<file path="config.mk">
export PLATFORM = asap7
export DESIGN_NAME = reg_file_sb
export DESIGN_NICKNAME = d
export VERILOG_FILES = /design/src/rtl/reg_file_sb.sv
export SDC_FILE = /design/constraint.sdc
export NUM_CORES = 2
export LEC_CHECK = 0
export BUFFER_PORTS_ARGS = -buffer_cell BUFx4_ASAP7_75t_R
export CORE_AREA = 1 1 81.9 49.8
export CORNER = TC
export CTS_BUF_LIST = BUFx2_ASAP7_75t_R
export CTS_CLUSTER_SIZE = 28
export DETAILED_ROUTE_END_ITERATION = 10
export DIE_AREA = 0 0 82.9 50.8
export PLACE_DENSITY = 0.4
export SLEW_MARGIN = 40
export SYNTH_ARGS = -nofsm -noshare
export SYNTH_HDL_FRONTEND = slang
export SYNTH_SLANG_ARGS = --single-unit
export TNS_END_PERCENT = 1
</file>
<file path="constraint.sdc">
# times in ps, capacitances in fF
create_clock -name clk -period 990 [get_ports clk]
set_clock_uncertainty 10 [all_clocks]
set_input_delay 99 -clock clk [delete_from_list [all_inputs] [get_ports clk]]
set_output_delay 99 -clock clk [all_outputs]
set_load 5 [all_outputs]
</file>
<file path="src/rtl/reg_file_sb.sv">
// Register file with an integrated write-pending scoreboard for the multicycle core.
// Optional same-cycle writeback bypass on the read ports: define REG_FILE_SB_BYPASS_EN.
module reg_file_sb #(
  parameter int XLEN     = 32,
  parameter int NREGS    = 32,
  parameter int NRD      = 2,
  parameter int ZERO_REG = 1,
  localparam int AW      = $clog2(NREGS)
) (
  input  logic                clk,
  input  logic                reset_n,
  input  logic [NRD*AW-1:0]   rd_sel,
  output logic [NRD*XLEN-1:0] rd_data,
  output logic [NRD-1:0]      rd_busy,
  input  logic                wb_en,
  input  logic [AW-1:0]       wb_sel,
  input  logic [XLEN-1:0]     wb_data,
  input  logic                claim_en,
  input  logic [AW-1:0]       claim_sel,
  output logic                claim_ok,
  input  logic                flush,
  output logic [AW:0]         pend_cnt
);

  logic [XLEN-1:0]  regs [NREGS];
  logic [NREGS-1:0] pending;
  logic [NREGS-1:0] pending_nxt;
  logic [AW:0]      cnt_nxt;
  logic             zero_claim;
  logic             zero_wb;
  logic             claim_pend;
  logic             claim_set;

  assign zero_claim = (ZERO_REG != 0) && (claim_sel == '0);
  assign zero_wb    = (ZERO_REG != 0) && (wb_sel == '0);

  // Claim handshake: claim_en is the request, claim_ok the combinational accept.
  // A claim takes effect only on an edge where both are high; a refused requester holds and retries.
  assign claim_pend = zero_claim ? 1'b0 : pending[claim_sel];
  assign claim_ok   = !claim_pend || (wb_en && (wb_sel == claim_sel));
  assign claim_set  = claim_en && claim_ok && !zero_claim;

  // Writeback clears first so a same-register claim wins; flush overrides both.
  always_comb begin
    pending_nxt = pending;
    if (wb_en)
      pending_nxt[wb_sel] = 1'b0;
    if (claim_set)
      pending_nxt[claim_sel] = 1'b1;
    if (flush)
      pending_nxt = '0;
  end

  always_comb begin
    cnt_nxt = '0;
    for (int k = 0; k < NREGS; k++)
      cnt_nxt = cnt_nxt + {{AW{1'b0}}, pending_nxt[k]};
  end

  always_ff @(posedge clk or negedge reset_n) begin
    if (!reset_n) begin
      pending  <= '0;
      pend_cnt <= '0;
    end else begin
      pending  <= pending_nxt;
      pend_cnt <= cnt_nxt;
    end
  end

  always_ff @(posedge clk or negedge reset_n) begin
    if (!reset_n) begin
      for (int k = 0; k < NREGS; k++)
        regs[k] <= '0;
    end else if (wb_en && !zero_wb) begin
      regs[wb_sel] <= wb_data;
    end
  end

  for (genvar i = 0; i < NRD; i++) begin : g_rd
    logic [AW-1:0] sel;
    logic          zsel;
    logic          hit;

    assign sel  = rd_sel[i*AW +: AW];
    assign zsel = (ZERO_REG != 0) && (sel == '0);
`ifdef REG_FILE_SB_BYPASS_EN
    assign hit  = wb_en && (wb_sel == sel) && !zsel;
`else
    assign hit  = 1'b0;
`endif
    assign rd_data[i*XLEN +: XLEN] = zsel ? '0 : (hit ? wb_data : regs[sel]);
    assign rd_busy[i]              = !zsel && !hit && pending[sel];
  end

endmodule

</file>
; ---- Yosys cells after proc, flatten, opt, wreduce, memory -nomap -nowiden
; Cells that the tools add are included.
; Widths: inputs -> output; s select.
[op_classes]
n_addsub = 31
order_cmp = 10
n_eq_ne = 1
mux = 25
bitwise = 6
reduce_logical = 19
[ops]
columns = op, n
row1 = $bwmux 1024, 1
row2 = $bmux 32 s5, 2
row3 = $mux 32, 10
row4 = $demux 32 s5, 1
row5 = $add 6x1->6, 26
row6 = $and 32x32->32, 1
row7 = $not 32->32, 1
row8 = $or 32x32->32, 1
row9 = $lt 5x6->1 const B, 4
row10 = $logic_not 5->1, 4
row11 = $ge 6x6->1 const B, 3
row12 = $not 5->6, 3
row13 = $bmux 1 s5, 3
row14 = $demux 1 s5, 2
row15 = $ge 5x1->1 const B, 2
row16 = $logic_and 1x1->1, 9
row17 = $add 5x1->6, 1
row18 = $lt 6x1->1 const B, 1
row19 = $mux 1, 6
row20 = $add 4x1->5, 1
row21 = $eq 5x5->1, 1
row22 = $logic_not 1->1, 5
row23 = $add 3x1->4, 1
row24 = $add 2x1->3, 1
row25 = other kinds (2), 2
[word_totals]
reg_bits = 1062
wordCells = 126

; ---- Depth between registers and ports, before layout
[depth]
ltp_word = 41
depth_mapped = 29
depth_no_buf = 27

; ---- Worst setup path before layout
; No wires, ideal clock.
[synth_path]
path_kind = input-to-reg
start = input claim_sel[0]
end = register pend_cnt[3]
arrival_ps = 999.8
required_time_ps = 961.2
slack_ps = -38.7
stages = 28
path_cell_list = BUFx12f BUFx12f NAND2x1 OA211x2 OA21x2 OR4x1 OA21x2 OR2x2 OR3x1 OA22x2 OR2x2 FAx1 FAx1 INVx1 FAx1 INVx1 FAx1 INVx1 FAx1 INVx1 FAx1 NOR2x1 FAx1 INVx1 FAx1 XNOR2x2 XNOR2x2 XNOR2x2
[synth_between]
elab_chain_cells = 40
[synth_rtl]
columns = item, line_no
row1 = from (decl), 19  ; input logic [AW-1:0] claim_sel,
row2 = "parallel branches: the longest is 7 deep, another holds $lt 5x6->1", n/a
row3 = $mux 32 *, 48  ; if (claim_set)
row4 = $mux 32 *, 50  ; if (flush)
row5 = $add 1x1->2, 57  ; cnt_nxt = cnt_nxt + {{AW{1'b0}}, pending_nxt[k]};
row6 = $add 2x1->3, 57
row7 = $add 3x1->4, 57
row8 = $add 4x1->5, 57
row9 = $add 5x1->6, 57
row10 = $add 6x1->6 (25 in series), 57
row11 = $add 6x1->6 *, 57
row12 = named net cnt_nxt[3], 28  ; logic [AW:0] cnt_nxt;
row13 = to (signal assigned), 66  ; pend_cnt <= cnt_nxt;
row14 = to (decl), 22  ; output logic [AW:0] pend_cnt
; Mark *: on every way through the listed nets, which the timed path passes. The select of a mux whose other input is x is not followed.
; A chain may end at the register's enable or synchronous reset.

; ---- Worst setup path after layout
[layout_path]
start = register pending[27]
end = register pend_cnt[3]
[layout_rtl]
columns = item, line_no
row1 = from (decl), 26  ; logic [NREGS-1:0] pending;
row2 = from (signal assigned), 65  ; pending <= pending_nxt;
row3 = $bmux 1 s5, 39  ; assign claim_pend = zero_claim ? 1'b0 : pending[claim_sel];
row4 = $mux 1 (not written as such), 39
row5 = $mux 1, 39
row6 = $logic_not 1->1, 40  ; assign claim_ok = !claim_pend || (wb_en && (wb_sel == claim_sel));
row7 = $logic_or 1x1->1, 40
row8 = $logic_and 1x1->1 (2 in series), 41  ; assign claim_set = claim_en && claim_ok && !zero_claim;
row9 = $mux 32, 48
row10 = $mux 32, 50
row11 = named net pending_nxt[13], 27  ; logic [NREGS-1:0] pending_nxt;
row12 = $add 6x1->6 (19 in series), 57
row13 = named net cnt_nxt[3], 28
; The timed path passes the listed nets, and every way through them passes these cells. The select of a mux whose other input is x is not followed.

==> results_dict.tcl <==
set metrics [dict create \
    seq_area_frac_synth_pct 39.93 \
    gp_congestion 0.5623 \
    ys_seq_elements 1030 \
    dr.pass1.iters 4 \
    critPathArrivalTime_ps 1126 \
    stdcell_area_um2 1089 \
    synthAdderAreaFrac_pct 0.5412 \
    synth_top_area_share_pct 39.93 \
    chipWidth_um 82.90 \
    drive_above_1_share_pct 25.38 \
    viasPerCell 8.458 \
    dpl_cell_area_um2 1035 \
    syn_inst 7775 \
    routed_wl_um 37630 \
    startpoint_type "register" \
    fin_nets 8976 \
    ys_top_cells_by_area "DFFASRHQNx1 (40%), AO21x1 (17%), NOR2x1 (9.6%), OA211x2 (6.1%), BUFx2 (5.6%)" \
    finalWorstSetupSlack_ps 7.073 \
    synth.distinct_cells 31 \
    synth_area_leader_cell "DFFASRHQNx1" \
    overflow 0 \
    cp_max_fo 5 \
    cts_max_path_buffers 4 \
    synthToLayoutAreaGrowth_pct 11.33 \
    critPathMaxStageDelay_ps 72 \
    path_depth 29 \
    place_ws_ps -108.2 \
    grt_use_total_pct 10.30 \
    peakVddDrop_mv 1.096 \
    synthSimpleGateAreaFrac_pct 23.09 \
    synth_comb_area_leader "compound AO/OA/AOI/OAI gates" \
    ys.flop_type "DFFASRHQNx1" \
    synth_compound_area_share_pct 28.16 \
    period_needed_ps 982.9 \
    vias 81649 \
    rsz0062_at_grt "true" \
    dpl.hpwl_um 22070 \
    detail_route.wl_per_cell_um 3.899 \
    initial_core_util_pct 24.89 \
    crit_top_cell "FAx1" \
    synth_area_um2 977.9 \
    worstMarginPinSlew_ps 212.1 \
    rows 180 \
    portBuffers 129 \
    ys.warnings.count 1 \
    finalNonFillerCells 9653 \
    critPathTopFamily "adder cells" \
    die_area_um2 4211 \
    power_density_nw_per_um2 3665 \
    synth.avg_cell_area_um2 0.1258 \
    setup_viol 0 \
    hold_depth 4 \
    grt_max_degree 141 \
    synth_common_cells "AO21x1 (1935), NOR2x1 (1076), DFFASRHQNx1 (1030), BUFx2 (757), NAND2x1 (577)" \
    insertion_delay_ps 168 \
    dp.cells 9084 \
    synth-xor-area-share_pct 0.2132 \
    timing.final.crit_share_pct 99.29 \
    yosysMostFrequentCell "AO21x1" \
    worst-setup-path-type "reg2reg" \
    finalHoldViolations 0 \
    synthArstFlopShare_pct 100.0 \
    rr_worst_depth 29 \
    grt_pass1_vias 66877 \
    h-tree-depth 4 \
    slew_viol_final 0 \
    status "complete, no violations" \
    cp.required_ps 1133 \
    drtAntennaViolNets 0 \
    hp-class "in2reg" \
    io_pins 130 \
    fp.dieH_um 50.80 \
    relSlewSlack_pct 33.72 \
    max_freq_mhz 1017 \
    clk_pin_slew_worst_paths_ps 31 \
    p_leak_uw 0.7505 \
    drc 0 \
    cap_violations 0 \
    path_buf_inv 8 \
    crit_slowest_cell "DFFASRHQNx1" \
    root_buffer "BUFx2" \
    n_antenna_cell 0 \
    cts_tree "built" \
    fill_cells 18281 \
    clock_sinks 1030 \
    cts-buffers-inserted 193 \
    whs_ps 36.37 \
    drt_iter0_markers 2393 \
    worstSetupEndpointType "register" \
    core_um2 3929 \
    grt_pass1_wl_um 50800 \
]
==> path summary, 6_finish.rpt <==
| kind | startpoint | end | slack [ps] |
|---|---|---|---|
| min reg2reg | regs[828] | regs[828] | 66 |
| max in group asynchronous | reset_n | pending[1] | 582 |
| max reg2reg | pending[27] | pend_cnt[3] | 7 |
| max | pending[27] | pend_cnt[3] | 7 |
| min in group asynchronous | reset_n | regs[372] | 41 |
| min | wb_data[3] | regs[643] | 36 |
==> kinds of logic after synthesis <==
logic type / count (synthesis)
other: 1
AND/OR/NAND/NOR: 2577
AO/OA/AOI/OAI: 2841
adder cells (fa/ha/maj): 27
XOR/XNOR: 13
flip-flops: 1030
buffers and inverters: 1286
==> worst reg2reg max path: cells and delay by family, from the launching register on <==
| family | cells | stage delay (ps) |
|---|---|---|
| xor gates and xnor gates | 3 | 99 |
| AOI/OAI and AO/OA | 4 | 125 |
| adders and majority gates | 8 | 334 |
| DFF | 1 | 72 |
| buffers and inverters | 8 | 175 |
| and+or+nand+nor | 6 | 154 |
==> report_power, final <==
part           switching, µW  total [µW]  internal [µW]  leakage [µW]
Clock                    510         800            289        0.0212
Sequential               290        1780           1490         0.188
Combinational            634        1410            780         0.542
Total                   1430        3990           2550         0.751
==> layer usage <==
metal,up-vias,routed length [µm],GRT usage (%)
M7,-,0,0
M6,0,8,0
M5,5,713,1.432
M4,520,3418,2.578
M3,5259,16530,18.87
M2,48627,16970,27.71
M1,27238,-,-
==> flip-flops by register name (all words and copies together), names as in the netlist <==
signal    count
regs        992
pending      32
pend_cnt      6
==> placed cells by master, fill, tap and decap left out, drive strengths merged <==
master        n
XNOR2         6
MAJ           3
INV         564
AO32          1
AO21       1935
OA31          1
AND2        554
TIEHI      1030
OA21        174
AND5          1
AND4          8
OR3         267
AOI21        52
NAND2       577
OR2           7
OR4           7
AO221        69
NOR2       1076
OA211       515
DFFASRHQN  1030
OR5           2
BUF         938
AO22          1
XOR2          7
OAI21        63
FA           24
AND3         78
OA22         30
==> layout make-up <==
| class | count | area, µm² | share of cell area, % |
|---|---|---|---|
| multi-input combinational | 5458 | 508.7 | 46.73 |
| sequential | 1030 | 390.5 | 35.86 |
| timing repair buffer | 656 | 79.87 | 7.336 |
| tie | 1030 | 45.05 | 4.138 |
| inverter | 526 | 23.37 | 2.147 |
| clock buffer | 282 | 20.56 | 1.888 |
| tap | 633 | 18.46 | 1.695 |
| clock inverter | 38 | 2.216 | 0.2036 |
==> timing repair <==
item,in CTS,in global routing
setup buffers,3,0
endpoints found under the setup margin,1,3
endpoints found under the hold margin,1411,54
pin swaps,15,5
hold buffers,190,13
==> stage by stage <==
step / TNS (ps) / utilization (%) / total power (µW)
finish: 0 / 27.71 / 3990
global route: -48.81 / 27.71 / 4151
CTS: -9.536 / 27.30 / 3985
detailed placement: -292.5 / 26.35 / 3180
global placement: -350.7 / 26.12 / 3170
floorplan: -41.35 / - / 2948
(Power assumes the default switching activity.)
